## src/rtl/vga_fb_arbiter_if.sv

```systemverilog
// vga_fb_arbiter_if
//   Bundles the CPU store, scanout, display-timing and framebuffer RAM signals
//   seen by vga_fb_arbiter.
//   master : the surroundings (CPU bus decode, scanout, RAM), drives the inputs
//   slave  : the arbiter itself
//   CPU      : cpu_we, cpu_addr[23:0], cpu_data -> ; <- cpu_stall
//   scanout  : scan_req, scan_x[9:0], scan_y[9:0] -> ; <- scan_valid, scan_pix
//   timing   : vblank ->
//   RAM      : <- fb_addr[20:0], fb_we, fb_wdata ; fb_rdata ->
//   status   : <- front_buf, swap_pending
interface vga_fb_arbiter_if;
  logic        cpu_we;
  logic [23:0] cpu_addr;
  logic        cpu_data;
  logic        cpu_stall;
  logic        scan_req;
  logic [9:0]  scan_x;
  logic [9:0]  scan_y;
  logic        scan_valid;
  logic        scan_pix;
  logic        vblank;
  logic [20:0] fb_addr;
  logic        fb_we;
  logic        fb_wdata;
  logic        fb_rdata;
  logic        front_buf;
  logic        swap_pending;

  modport master (
    output cpu_we, cpu_addr, cpu_data, scan_req, scan_x, scan_y, vblank, fb_rdata,
    input  cpu_stall, scan_valid, scan_pix, fb_addr, fb_we, fb_wdata, front_buf, swap_pending
  );

  modport slave (
    input  cpu_we, cpu_addr, cpu_data, scan_req, scan_x, scan_y, vblank, fb_rdata,
    output cpu_stall, scan_valid, scan_pix, fb_addr, fb_we, fb_wdata, front_buf, swap_pending
  );
endinterface

```

## src/rtl/vga_fb_arbiter.sv

```systemverilog
// vga_fb_arbiter
//   Shares the single-port framebuffer RAM between queued CPU pixel stores and
//   display scanout (scanout always wins), and sequences front/back swaps.
//   A store to 0xfffffc (low 24 bits) requests a swap; it executes in vblank
//   once every earlier store has reached RAM.
// Ports:
//   clock  : system clock, rising edge
//   reset  : asynchronous, active high
//   bus    : vga_fb_arbiter_if.slave (CPU, scanout, vblank, RAM, status)
// Parameters: FIFO_DEPTH (power of two, >= 2), H_RES, V_RES
// Build option: define VGA_FB_DOUBLE_BUF_EN for two buffers; without it the
//   design uses one buffer, fb_addr[20]/front_buf/swap_pending stay 0 and swap
//   commands are absorbed.
module vga_fb_arbiter #(
  parameter int FIFO_DEPTH = 4,
  parameter int H_RES      = 640,
  parameter int V_RES      = 480
) (
  input logic            clock,
  input logic            reset,
  vga_fb_arbiter_if.slave bus
);
  localparam int          PW        = $clog2(FIFO_DEPTH);
  localparam logic [10:0] H_LIM     = 11'(H_RES);
  localparam logic [10:0] V_LIM     = 11'(V_RES);
  localparam logic [23:0] SWAP_ADDR = 24'hfffffc;

  logic [9:0]  st_x, st_y;
  logic        is_swap, out_of_range, pix_store, push, pop;
  logic [20:0] fifo_mem [FIFO_DEPTH];
  logic [PW:0] wr_ptr, rd_ptr;
  logic        fifo_empty, fifo_full;
  logic [20:0] head;
  logic        front, pending, write_buf, stall;
  logic [20:0] addr, last_addr;
  logic        we, wdata, scan_valid_q;

  assign st_x = bus.cpu_addr[9:0];
  assign st_y = bus.cpu_addr[19:10];
  assign is_swap = (bus.cpu_addr == SWAP_ADDR);
  // The swap address decodes as an off-screen pixel; classify it as a swap first.
  assign out_of_range = ~is_swap & (({1'b0, st_x} >= H_LIM) | ({1'b0, st_y} >= V_LIM));
  assign pix_store = bus.cpu_we & ~is_swap & ~out_of_range;

  // Extra pointer bit distinguishes full from empty.
  assign fifo_empty = (wr_ptr == rd_ptr);
  assign fifo_full  = (wr_ptr[PW] != rd_ptr[PW]) && (wr_ptr[PW-1:0] == rd_ptr[PW-1:0]);
  assign head = fifo_mem[rd_ptr[PW-1:0]];

`ifdef VGA_FB_DOUBLE_BUF_EN
  logic swap_go;

  // Stall sees pre-pop occupancy, so a full FIFO never bypasses. Dropped
  // stores never stall; everything after a swap waits for it to execute.
  assign stall   = bus.cpu_we & ~out_of_range & (fifo_full | pending);
  assign swap_go = pending & bus.vblank & fifo_empty & ~we;

  always_ff @(posedge clock or posedge reset) begin
    if (reset) begin
      front   <= 1'b0;
      pending <= 1'b0;
    end else if (swap_go) begin
      front   <= ~front;
      pending <= 1'b0;
    end else if (bus.cpu_we & is_swap & ~stall) begin
      pending <= 1'b1;
    end
  end

  assign write_buf = ~front;
`else
  logic unused_vblank;

  assign unused_vblank = bus.vblank;
  assign stall     = pix_store & fifo_full;
  assign front     = 1'b0;
  assign pending   = 1'b0;
  assign write_buf = 1'b0;
`endif

  assign push = pix_store & ~stall;

  always_ff @(posedge clock) begin
    if (push) fifo_mem[wr_ptr[PW-1:0]] <= {st_y, st_x, bus.cpu_data};
  end

  always_ff @(posedge clock or posedge reset) begin
    if (reset) begin
      wr_ptr <= '0;
      rd_ptr <= '0;
    end else begin
      if (push) wr_ptr <= wr_ptr + 1'b1;
      if (pop)  rd_ptr <= rd_ptr + 1'b1;
    end
  end

  // RAM port: scanout first, then FIFO drain, otherwise hold the address.
  always_comb begin
    pop   = 1'b0;
    we    = 1'b0;
    wdata = 1'b0;
    addr  = last_addr;
    if (bus.scan_req) begin
      addr = {front, bus.scan_y, bus.scan_x};
    end else if (!fifo_empty) begin
      pop   = 1'b1;
      we    = 1'b1;
      addr  = {write_buf, head[20:1]};
      wdata = head[0];
    end
  end

  always_ff @(posedge clock or posedge reset) begin
    if (reset) begin
      last_addr    <= '0;
      scan_valid_q <= 1'b0;
    end else begin
      if (bus.scan_req | pop) last_addr <= addr;
      scan_valid_q <= bus.scan_req;
    end
  end

  assign bus.cpu_stall    = stall;
  assign bus.fb_addr      = addr;
  assign bus.fb_we        = we;
  assign bus.fb_wdata     = wdata;
  assign bus.scan_valid   = scan_valid_q;
  assign bus.scan_pix     = scan_valid_q & bus.fb_rdata;
  assign bus.front_buf    = front;
  assign bus.swap_pending = pending;
endmodule

```

## src/flat_wrapper.sv

```systemverilog
// flat-port wrapper written by rule: the top's interface ports become plain ports
module vga_fb_arbiter_flat 
#(
  parameter int FIFO_DEPTH = 4,
  parameter int H_RES      = 640,
  parameter int V_RES      = 480
)
  (clock, reset, bus_cpu_we, bus_cpu_addr, bus_cpu_data, bus_scan_req, bus_scan_x, bus_scan_y, bus_vblank, bus_fb_rdata, bus_cpu_stall, bus_scan_valid, bus_scan_pix, bus_fb_addr, bus_fb_we, bus_fb_wdata, bus_front_buf, bus_swap_pending);
  vga_fb_arbiter_if bus_i ();
  input logic clock;
  input logic reset;
  input wire logic [$bits(bus_i.cpu_we)-1:0] bus_cpu_we;
  input wire logic [$bits(bus_i.cpu_addr)-1:0] bus_cpu_addr;
  input wire logic [$bits(bus_i.cpu_data)-1:0] bus_cpu_data;
  input wire logic [$bits(bus_i.scan_req)-1:0] bus_scan_req;
  input wire logic [$bits(bus_i.scan_x)-1:0] bus_scan_x;
  input wire logic [$bits(bus_i.scan_y)-1:0] bus_scan_y;
  input wire logic [$bits(bus_i.vblank)-1:0] bus_vblank;
  input wire logic [$bits(bus_i.fb_rdata)-1:0] bus_fb_rdata;
  output wire logic [$bits(bus_i.cpu_stall)-1:0] bus_cpu_stall;
  output wire logic [$bits(bus_i.scan_valid)-1:0] bus_scan_valid;
  output wire logic [$bits(bus_i.scan_pix)-1:0] bus_scan_pix;
  output wire logic [$bits(bus_i.fb_addr)-1:0] bus_fb_addr;
  output wire logic [$bits(bus_i.fb_we)-1:0] bus_fb_we;
  output wire logic [$bits(bus_i.fb_wdata)-1:0] bus_fb_wdata;
  output wire logic [$bits(bus_i.front_buf)-1:0] bus_front_buf;
  output wire logic [$bits(bus_i.swap_pending)-1:0] bus_swap_pending;
  assign bus_i.cpu_we = bus_cpu_we;
  assign bus_i.cpu_addr = bus_cpu_addr;
  assign bus_i.cpu_data = bus_cpu_data;
  assign bus_i.scan_req = bus_scan_req;
  assign bus_i.scan_x = bus_scan_x;
  assign bus_i.scan_y = bus_scan_y;
  assign bus_i.vblank = bus_vblank;
  assign bus_i.fb_rdata = bus_fb_rdata;
  assign bus_cpu_stall = bus_i.cpu_stall;
  assign bus_scan_valid = bus_i.scan_valid;
  assign bus_scan_pix = bus_i.scan_pix;
  assign bus_fb_addr = bus_i.fb_addr;
  assign bus_fb_we = bus_i.fb_we;
  assign bus_fb_wdata = bus_i.fb_wdata;
  assign bus_front_buf = bus_i.front_buf;
  assign bus_swap_pending = bus_i.swap_pending;
  vga_fb_arbiter #(.FIFO_DEPTH(FIFO_DEPTH), .H_RES(H_RES), .V_RES(V_RES)) u_core (.clock(clock), .reset(reset), .bus(bus_i));
endmodule
```

## config.mk

```make
export PLATFORM = asap7
export DESIGN_NAME = vga_fb_arbiter_flat
export DESIGN_NICKNAME = d
export VERILOG_FILES = /design/src/rtl/vga_fb_arbiter_if.sv /design/src/rtl/vga_fb_arbiter.sv /design/src/flat_wrapper.sv
export SDC_FILE = /design/constraint.sdc
export NUM_CORES = 1
export LEC_CHECK = 0
export CORE_UTILIZATION = 60
export CORNER = BC
export DETAILED_ROUTE_END_ITERATION = 6
export DONT_BUFFER_PORTS = 1
export HOLD_SLACK_MARGIN = 5.0
export PLACE_DENSITY_LB_ADDON = 0.15
export SLEW_MARGIN = 20
export SYNTH_ARGS = -nofsm -noshare
export SYNTH_HDL_FRONTEND = slang
export SYNTH_SLANG_ARGS = --single-unit
```

## constraint.sdc

```tcl
# times in ps, capacitances in fF
create_clock -name clock -period 555 [get_ports clock]
set_clock_uncertainty 10 [all_clocks]
set_input_delay 27.75 -clock clock [delete_from_list [all_inputs] [get_ports clock]]
set_output_delay 27.75 -clock clock [all_outputs]
set_load 1 [all_outputs]
```

# After elaboration in Yosys (flattened, before gate mapping)

Memories as Yosys holds them, arrays and structs flattened.
Cells that the tools add are included.

Memories: 1
Bits in writable memories: 84
Output and inout bits: 28
Word-level logic and storage cells: 33
Flip-flop bits (word level): 28
Bits of input ports: 51

Equal/unequal tests: 4
Reductions and logical operators: 1
Add/subtract/negate cells: 2
Muxes and demuxes: 8
Bitwise operators: 11
Magnitude comparators: 2

Memory list:

| name            | depth | width | rd ports | clocked after memory_dff | wr ports | line                 | source |
|---|---|---|---|---|---|---|---|
| u_core.fifo_mem | 4     | 21    | 1        | 0                        | 1        | vga_fb_arbiter.sv:30 | `logic [20:0] fifo_mem [FIFO_DEPTH];` |

Operators with widths:

| kind                                                                   | count |
|---|---|
| 21-bit 2-to-1 mux                                                      | 2 |
| 24-bit equality test, second input constant                            | 1 |
| 10-bit >= comparator, second input constant                            | 1 |
| 10-bit by 9-bit >= comparator with 1-bit output, second input constant | 1 |
| 3-bit by 1-bit adder with 3-bit output, second input constant          | 2 |
| 1-bit bitwise AND                                                      | 6 |
| 1-bit 2-to-1 mux                                                       | 6 |
| 3-bit equality test                                                    | 1 |
| 1-bit inverter                                                         | 3 |
| 2-bit equality test                                                    | 1 |
| 1-bit OR                                                               | 2 |
| 1-bit logical AND                                                      | 1 |
| 1-bit != test                                                          | 1 |

# Longest topological paths before layout

Gate-level depths: netlist of the first run.

Word-level depth: 10
Gate-level depth with buffers: 7
Gate-level depth less buffers: 4

# Worst setup path before layout of the first run

Ideal clock, no wire load.

Path type: register to output
Start: register u_core.rd_ptr[0]
End: output port bus_fb_addr[10]
Buffers on the path: 2
Stages on the path, launching flop included: 7
Arrival time: 173.5 ps
Slack: 343.7 ps
Cells stage by stage: DFFASRHQNx1 -> XNOR2x1 -> AND3x1 -> BUFx6f -> BUFx4f -> OR3x1 -> AO22x1

Longest elaborated chain between the ends: 3

Ends and longest elaborated chain:

| what                                                            | line                  | source |
|---|---|---|
| start, declared                                                 | vga_fb_arbiter.sv:31  | `logic [PW:0] wr_ptr, rd_ptr;` |
| start signal, assigned                                          | vga_fb_arbiter.sv:93  | `if (pop) rd_ptr <= rd_ptr + 1'b1;` |
| memory 4 x 21 bit / 3-bit equality test (equally long branches) | -                     |  |
| 21-bit 2-to-1 mux *                                             | vga_fb_arbiter.sv:105 | `end else if (!fifo_empty) begin` |
| 21-bit 2-to-1 mux *                                             | vga_fb_arbiter.sv:103 | `if (bus.scan_req) begin` |
| end, declared                                                   | flat_wrapper.sv:23    | `output wire logic [$bits(bus_i.fb_addr)-1:0] bus_fb_addr;` |

Mark *: on every way between the ends. The rest lies on a longest branch, timed or not.

# Worst setup path after layout of the first run

Start: register u_core.rd_ptr[1]
End: output port bus_fb_addr[12]

The elaborated chain is that of the path after synthesis.

==> impl_metrics.ini, run 1 <==
[run_status]
status = completed

[power]
peakVddDrop_mv = 5.74
power_frac_clock_pct = 9.2
power_report.internal_total_mw = 1.09
p_per_area_mw_per_mm2 = 18100
switchingPower_uw = 647
p_leak_nw = 49.9
combPwrFrac_pct = 52.5
power_switching_share_pct = 37.3
overall_power_after_layout_mw = 1.74
p_seq_share_pct = 38.3

[worst_setup_path]
r2r_cells = 7
reg2reg_setup_slack_ps = 197
critical_path.endpoint_type = primary output
regToRegStartpoint = u_core.rd_ptr[1]
required_ps = 517
peak_fanout_along_the_critical_path = 87
critical_path.startpoint_type = flop
worst_ep_arrival_time_ps = 382
worstReg2RegEnd = u_core.last_addr[1]
path_class = flop to primary output

[placed_design]
numPlacedInstances = 667
post_dp_cell_area_sq_um = 82.3
detailedPlacementHpwl_microns = 993
dp_worst_setup_slack_ps = 198
gp_routability_congestion = 0.537
place.port_buffers = 0

[layout]
finalNetCount = 807
num-fill-cells = 697
final_core_util_pct = 70.2
sequential_cell_area_sq_um = 35.1
area.growth.synth_to_final_pct = 14.3
postLayoutCellArea_sq_um = 95.9
drive_gt1_share_pct = 43.4
multi_input_comb_area_sq_um = 39.8
final-instance-count-excl-fill = 847
antenna_cells_inserted = 0

[sta]
grt_setup_unrepaired = no
finalHoldViolations = 0
min_period_over_period_pct = 75.5
slew_headroom_pct = 31.0
final_max_slew_violation_count = 0
tns_ps = 0
worstMarginPinSlew_ps = 221
setup_viol = 0
maxClockFrequency_ghz = 2.39
fin_worst_hold_slack_ps = 7.76
timing.final.ws_setup_ps = 136
final.min_clock_period_ps = 419

[detailed_routing]
detail_route.wirelength_mm = 1.82
dr_total_vias = 6296
routed-wl-m3_microns = 911
m4_length_microns = 195
remaining_drc_errors = 0
drtIter0Drc = 133
drt-wirelength-per-cell_microns = 2.15
m2Wirelength_microns = 650
drt_pre_antenna_iters = 4
post_drt_via_cell_ratio = 7.43
antenna_violating_nets_left = 0

[floorplan]
floorplan.initialDensity_pct = 61.4
core_sq_um = 137
chip_height_microns = 13.8
fp-row-count = 43
top_level_ports = 79
die-area_sq_um = 191
die_x_microns = 13.8

[cts]
clock_path_buffers = 2
clk-insertion-delay-late_ps = 49
cts_tree = built
h_tree_levels = 3
cts.root.buffer_cell = BUFx4_ASAP7_75t_R
postCtsHoldBufs = 138
clk_pin_slew_ps = 22
cts.repair_timing.setup_buffer_count = 0
cts_made_buffers = 9
cts_sinks = 112
post_cts_resize_count = 0

[worst_hold_path]
worstHoldEndpoint = u_core.fifo_mem[3][11]
worstHoldPathType = input port to flop
min_path_cells = 4
holdCritStartpoint = bus_cpu_addr[10]

[logic_synthesis]
ys_seq_elements = 112
synthesis_warning_total = 1
post_synth_top_area_share_pct = 29.2
synth.largest_area_cell = DFFHQNx1_ASAP7_75t_R
synth_common_cells = DFFHQNx1_ASAP7_75t_R (84), OA21x2_ASAP7_75t_R (82), INVx1_ASAP7_75t_R (71), NAND2x1_ASAP7_75t_R (44)
yosys.cell_count.top_type = DFFHQNx1_ASAP7_75t_R
ys_types = 30
synth_seq_area_share_pct = 41.8
synth.area.top_cells = DFFHQNx1_ASAP7_75t_R (29%), DFFASRHQNx1_ASAP7_75t_R (13%), OA21x2_ASAP7_75t_R (10%)
post_synth.cell_area_avg_sq_um = 0.138
postSynthCellCount = 609
synthArstFlopShare_pct = 25.0
syn-cell-area_sq_um = 83.9
most_common_flop_cell_mapped_by_yosys = DFFHQNx1_ASAP7_75t_R

[grt]
gr-usage-all-layers_pct = 11.4
grt_start_max_net_pins = 88
first_pass_grt_wire_length_mm = 2.82
grt_pass1_vias = 5748
grt.overflow.total = 0

[run]
drv_cap = 0
-- worst max path at each step --
| stage | from | end | slack [ps] | cells after the start |
|---|---|---|---|---|
| 6_report | u_core.rd_ptr[1] | bus_fb_addr[12] | 136 | 6 |
| 5_1_grt | u_core.rd_ptr[1] | bus_fb_addr[18] | 120 | 6 |
| 4_1_cts | u_core.rd_ptr[1] | bus_fb_addr[10] | 139 | 6 |
| 3_5_place_dp | u_core.rd_ptr[1] | bus_fb_addr[10] | 198 | 6 |
| 3_3_place_gp | u_core.rd_ptr[1] | bus_fb_addr[10] | 199 | 6 |
| 2_1_floorplan | u_core.rd_ptr[0] | bus_fb_addr[10] | 344 | 6 |
-- placed cells by master (no fill, tap or decap), drive strengths merged, types with 40 or more instances in the layout --
cell    Yosys  routed
OA211      42      42
NAND2      44      44
AO22       40      40
OAI21      41      41
BUF        61     184
INV        71      72
OR4        42      42
OA21       82      82
DFFHQN     84      84
-- critical path, stage by stage, from the launching register on --
cell and delay [ps]:
DFFASRHQNx1_ASAP7_75t_R 45, BUFx6f_ASAP7_75t_R 38, XNOR2x1_ASAP7_75t_R 32, AND3x1_ASAP7_75t_R 112
BUFx3_ASAP7_75t_R 47, AOI21x1_ASAP7_75t_R 11, AO22x1_ASAP7_75t_R 26
-- power by group through the flow --
stage	registers [mW]	clock network (mW)	logic [mW]
after floorplan	0.666	0	0.796
after global placement	0.675	0	0.805
after global routing	0.674	0.169	0.950
after CTS	0.665	0.161	0.898
final	0.665	0.160	0.911
after detailed placement	0.679	0	0.814
-- registers in the layout (all words and copies together) (netlist names) --
name and flops:
u_core.last_addr 21, u_core.bus.scan_valid 1, u_core.fifo_mem 84, u_core.rd_ptr 3
u_core.wr_ptr 3
-- final cells by class --
class	count	share of cell area, %
Timing Repair Buffer	169	13.0
Clock inverter	1	0.0456
Multi-Input combinational cell	363	41.5
Tie cell	30	1.37
Tap cell	86	2.62
Inverter	71	3.24
Clock buffer	15	1.63
Sequential cell	112	36.6
-- layer usage --
layer | share of wire, % | vias to the layer above | global-route usage, %
M1 | - | 2379 | -
M2 | 36 | 3433 | 26.3
M3 | 50 | 422 | 22.9
M4 | 11 | 62 | 2.72
M5 | 3.6 | 0 | 3.94
M6 | 0 | 0 | 0
M7 | 0 | - | 0
-- kinds of logic after synthesis --
kind of cell	count (synthesis)	share of synthesized area, %
other	2	0.104
buffers and inverters	132	10.6
and+or+nand+nor	127	14.5
AOI/OAI and AO/OA	227	31.1
xor gates and xnor gates	9	1.76
DFF	112	41.8
No activity file was read; power rests on OpenSTA's default activity.
==> run 2: changes to the inputs <==
==> constraint.sdc (replaced) <==
# times in ps, capacitances in fF
create_clock -name clock -period 410 [get_ports clock]
set_clock_uncertainty 10 [all_clocks]
set_input_delay 20.5 -clock clock [delete_from_list [all_inputs] [get_ports clock]]
set_output_delay 20.5 -clock clock [all_outputs]
set_load 1 [all_outputs]
==> run 2 against run 1 <==
Sequential share of layout area shrank 1.2 points; first-iteration DRC count shrank 1.5%; die area is the same; highest routed layer unchanged.
==> impl_metrics.ini, run 2 (same netlist as run 1, synthesis figures left out) <==
[run_status]
status = completed

[cts]
cts_made_buffers = 9
cts.root.buffer_cell = BUFx4_ASAP7_75t_R
cts_sinks = 112
h_tree_levels = 3
clk-insertion-delay-late_ps = 50
cts_tree = built
post_cts_resize_count = 0
clock_path_buffers = 2
clk_pin_slew_ps = 23

[floorplan]
fp-row-count = 43
die-area_sq_um = 191
floorplan.initialDensity_pct = 61.4
top_level_ports = 79
chip_height_microns = 13.8
core_sq_um = 137
die_x_microns = 13.8

[sta]
grt_setup_unrepaired = no
slew_headroom_pct = 53.6
min_period_over_period_pct = 79.1
final_max_slew_violation_count = 0
worstMarginPinSlew_ps = 149
finalHoldViolations = 0
fin_worst_hold_slack_ps = 6.11
tns_ps = 0
setup_viol = 0
maxClockFrequency_ghz = 3.08
final.min_clock_period_ps = 324

[detailed_routing]
routed-wl-m3_microns = 966
drt-wirelength-per-cell_microns = 2.14
m2Wirelength_microns = 654
remaining_drc_errors = 0
detail_route.wirelength_mm = 1.91
dr_total_vias = 6572
m4_length_microns = 227
drtIter0Drc = 131
drt_pre_antenna_iters = 3
antenna_violating_nets_left = 0
post_drt_via_cell_ratio = 7.38

[placed_design]
post_dp_cell_area_sq_um = 82.5
gp_routability_congestion = 0.536
detailedPlacementHpwl_mm = 1.01
numPlacedInstances = 668
place.port_buffers = 0

[worst_setup_path]
worst_ep_arrival_time_ps = 294
critical_path.startpoint_type = flop
peak_fanout_along_the_critical_path = 25
worst_setup_path_startpoint = u_core.rd_ptr[0]
critical_path.endpoint_type = primary output
crit_chain = BUFx3 > INVx1 > OA211x2 > OR3x1 > AO22x1
path_class = flop to primary output
slowest_delay_ps = 52
required_ps = 380
regToRegStartpoint = u_core.wr_ptr[1]
cpMaxStageDelayCell = OA211x2_ASAP7_75t_R

[grt]
grt_start_max_net_pins = 87
first_pass_grt_wire_length_mm = 2.80
gr-usage-all-layers_pct = 11.4
grt_pass1_vias = 5713
grt.overflow.total = 0

[layout]
multi_input_comb_area_sq_um = 39.8
sequential_cell_area_sq_um = 35.1
drive_gt1_share_pct = 46.5
final-instance-count-excl-fill = 890
area.growth.synth_to_final_pct = 18.2
largest_register_ffs = 84
antenna_cells_inserted = 0
most-common-layout-cells = BUFx2_ASAP7_75t_R (210), DFFHQNx1_ASAP7_75t_R (84), OA21x2_ASAP7_75t_R (82), INVx1_ASAP7_75t_R (71), NAND2x1_ASAP7_75t_R (44)
num-fill-cells = 672
finalNetCount = 850
final_core_util_pct = 72.6
postLayoutCellArea_sq_um = 99.2
mostFrequentLayoutCell = BUFx2_ASAP7_75t_R

[power]
p_leak_nw = 52.3
p_per_area_mw_per_mm2 = 24300
peakVddDrop_mv = 6.85

[run]
drv_cap = 0

[worst_hold_path]
worstHoldPathType = input port to asynchronous set/reset pin
==> run 2: power by group <==
part	switching, mW	leakage, nW	internal [mW]
Clock	0.131	1.26	0.0933
Combinational	0.625	35.5	0.660
Sequential	0.140	15.6	0.762
Total	0.895	52.3	1.52
==> run 2: layout make-up <==
type | count | area share, %
Tie cell | 30 | 1.32
Inverter | 71 | 3.13
Sequential cell | 112 | 35.4
Tap cell | 86 | 2.53
Timing Repair Buffer | 212 | 15.8
Clock buffer | 16 | 1.69
Multi-Input combinational cell | 363 | 40.1
==> run 2: final timing paths <==
path / endpoint / slack, ps / cells after the start
max: bus_fb_addr[2] / 86 / 5
min: u_core.last_addr[11] / 6 / 4
max reg2reg: u_core.fifo_mem[2][4] / 124 / 4
min reg2reg: u_core.fifo_mem[2][20] / 28 / 1
max in group asynchronous: u_core.last_addr[14] / 319 / 5
min in group clock: u_core.fifo_mem[2][19] / 6 / 4
==> run 2: stage by stage <==
stage               power [mW]  setup WS (ps)
floorplan                 1.98            203
global placement          2.00            121
detailed placement        2.01            123
CTS                       2.37           87.8
global route              2.48           77.0
finish                    2.41           85.8
==> run 2: worst max-delay path, delay by kind of cell (launching register included) <==
kind,cells,cell delay (ps)
AND/OR/NAND/NOR,1,26
buffers and inverters,2,83
AO/OA/AOI/OAI,2,77
flip-flops,1,51
==> run 2: per-layer routing <==
| layer | vias to the layer above | track usage (%) | share of wire [%] |
|---|---|---|---|
| M1 | 2465 | - | - |
| M2 | 3559 | 25.2 | 34 |
| M3 | 491 | 23.8 | 51 |
| M4 | 57 | 2.95 | 12 |
| M5 | 0 | 3.31 | 3.1 |
| M6 | 0 | 0 | 0 |
| M7 | - | 0 | 0 |
==> run 2: repair_timing <==
item	in CTS	in global routing
setup buffers	0	0
hold buffers	138	68
hold endpoints to repair	133	76
endpoints found under the setup margin	0	0
==> run 3: changes to the inputs <==
==> constraint.sdc (replaced) <==
# times in ps, capacitances in fF
create_clock -name clock -period 310 [get_ports clock]
set_clock_uncertainty 10 [all_clocks]
set_input_delay 15.5 -clock clock [delete_from_list [all_inputs] [get_ports clock]]
set_output_delay 15.5 -clock clock [all_outputs]
set_load 1 [all_outputs]
==> run 3 against run 2 <==
Combinational power is 37% higher; first-iteration DRC count up 60%; routed wire length fell by 2.0%; the flow now finishes with violations (negative setup slack); largest cell class unchanged; setup slack got worse by 95 ps; critical path type unchanged.
==> impl_metrics.ini, run 3 (same netlist as run 1, synthesis figures left out) <==
[worst_setup_path]
worst_setup_path_startpoint = u_core.rd_ptr[1]
worstPathBufferInverterCount = 1
r2r_cells = 7
cp.depth = 4
worst_ep_arrival_time_ps = 294
cp_top_family = compound AO/OA/AOI/OAI gates
critical_path.endpoint_type = primary output
crit_chain = BUFx6f > OA211x2 > OR3x1 > AO22x1
reg2reg_setup_slack_ps = 25
required_ps = 285
regToRegStartpoint = u_core.rd_ptr[1]
slowest_delay_ps = 53
worstReg2RegEnd = u_core.last_addr[1]
path_class = flop to primary output
critical_path.startpoint_type = flop
crit_path_end = bus_fb_addr[18]
cpMaxStageDelayCell = DFFASRHQNx1_ASAP7_75t_R
peak_fanout_along_the_critical_path = 86

[detailed_routing]
post_drt_via_cell_ratio = 7.24
antenna_violating_nets_left = 0
remaining_drc_errors = 0
drtIter0Drc = 210
detail_route.wirelength_mm = 1.87
drt_pre_antenna_iters = 4
drt-wirelength-per-cell_microns = 2.08
dr_total_vias = 6514

[sta]
min_period_over_period_pct = 103
slew_headroom_pct = 34.7
maxClockFrequency_ghz = 3.13
timing.final.ws_setup_ps = -9.66
worstMarginPinSlew_ps = 209
final_max_slew_violation_count = 0
final.min_clock_period_ps = 320
fin_worst_hold_slack_ps = 6.61
finalHoldViolations = 0
setup_viol = 9
grt_setup_unrepaired = no

[placed_design]
dp_worst_setup_slack_ps = 55.5
place.port_buffers = 0
post_dp_cell_area_sq_um = 83.1
detailedPlacementHpwl_mm = 1.04
gp_routability_congestion = 0.533

[cts]
clock_path_buffers = 2
cts.root.buffer_cell = BUFx4_ASAP7_75t_R
h_tree_levels = 3
cts_tree = built
cts_sinks = 112
cts_made_buffers = 9
clk-insertion-delay-late_ps = 50
clk_pin_slew_ps = 23
cts.repair_timing.setup_buffer_count = 0

[layout]
drive_gt1_share_pct = 47.2
postLayoutCellArea_sq_um = 101
antenna_cells_inserted = 0
mostFrequentLayoutCell = BUFx2_ASAP7_75t_R
largest_register_ffs = 84
final_core_util_pct = 73.6
area.growth.synth_to_final_pct = 19.9
most-common-layout-cells = BUFx2_ASAP7_75t_R (211), DFFHQNx1_ASAP7_75t_R (84), OA21x2_ASAP7_75t_R (82), INVx1_ASAP7_75t_R (71), NAND2x1_ASAP7_75t_R (44)
finalNetCount = 860

[power]
p_leak_nw = 53.8
peakVddDrop_mv = 11.1
p_per_area_mw_per_mm2 = 33000

[run_status]
failing_checks = negative setup slack
status = complete, but fails checks

[grt]
gr-usage-all-layers_pct = 11.3
grt.overflow.total = 0
first_pass_grt_wire_length_mm = 2.78
grt_pass1_vias = 5645
grt_start_max_net_pins = 87

[floorplan]
die-area_sq_um = 191
fp-row-count = 43
chip_height_microns = 13.8
floorplan.initialDensity_pct = 61.4
top_level_ports = 79
core_sq_um = 137
die_x_microns = 13.8

[worst_hold_path]
worstHoldPathType = input port to flop

[run]
drv_cap = 0
-- run 3: changes by cell type in the layout (fill, tap and decap cells not counted) --
cell	previous run	this run
BUFx3_ASAP7_75t_R	4	8
BUFx6f_ASAP7_75t_R	2	4
BUFx12_ASAP7_75t_R	1	2
BUFx2_ASAP7_75t_R	210	211
BUFx24_ASAP7_75t_R	0	1
INVx2_ASAP7_75t_R	0	1
-- run 3: repair_timing --
action                     4_1_cts  5_1_grt
setup endpoints to repair        8        0
resized for setup                1        0
hold buffers                   141       69
hold endpoints to repair       134       57
-- run 3: layout make-up --
cell class	count	area, sq um
Timing Repair Buffer	222	16.6
Inverter	71	3.12
Tie cell	30	1.31
Clock buffer	15	2.13
Sequential cell	112	35.1
Tap cell	86	2.51
Fill cell	676	36.1
Clock inverter	1	0.0437
Multi-Input combinational cell	363	39.8
-- run 3: how the worst min path moves through the flow --
| stage | depth (start not counted) | from | slack [ps] | end |
|---|---|---|---|---|
| after floorplan | 0 | bus_scan_req | -4 | u_core.bus.scan_valid |
| after global placement | 0 | bus_scan_req | -0.8 | u_core.bus.scan_valid |
| after detailed placement | 0 | bus_scan_req | -2 | u_core.bus.scan_valid |
| after CTS | 3 | bus_scan_x[5] | -24 | u_core.last_addr[5] |
| after global routing | 5 | bus_cpu_data | 5 | u_core.fifo_mem[3][0] |
| final | 5 | bus_cpu_addr[3] | 7 | u_core.fifo_mem[3][4] |
-- run 3: metrics by stage --
| step | TNS [ps] | std cells | power, mW |
|---|---|---|---|
| floorplan | 0 | 637 | 2.62 |
| global placement | 0 | 674 | 2.68 |
| detailed placement | 0 | 674 | 2.70 |
| CTS | 0 | 831 | 3.22 |
| global route | 0 | 900 | 3.42 |
| finish | -63.7 | 900 | 3.32 |
-- run 3: layer usage --
metal | routed length (microns) | global-route usage [%]
M2 | 672 | 27.0
M3 | 931 | 22.2
M6 | 0 | 0
M7 | 0 | 0
M5 | 50 | 2.99
M4 | 215 | 3.11
-- run 3: worst min-delay path, cell delays in order --
cell and delay [ps]:
BUFx2_ASAP7_75t_R 10, BUFx2_ASAP7_75t_R 12, BUFx2_ASAP7_75t_R 15, OA21x2_ASAP7_75t_R 16, BUFx2_ASAP7_75t_R 12
-- run 3: power breakdown --
part | internal [mW] | switching [mW] | leakage (nW)
combinational | 0.935 | 0.832 | 36.4
clock | 0.176 | 0.179 | 1.83
sequential | 1.01 | 0.192 | 15.6
total | 2.12 | 1.20 | 53.8
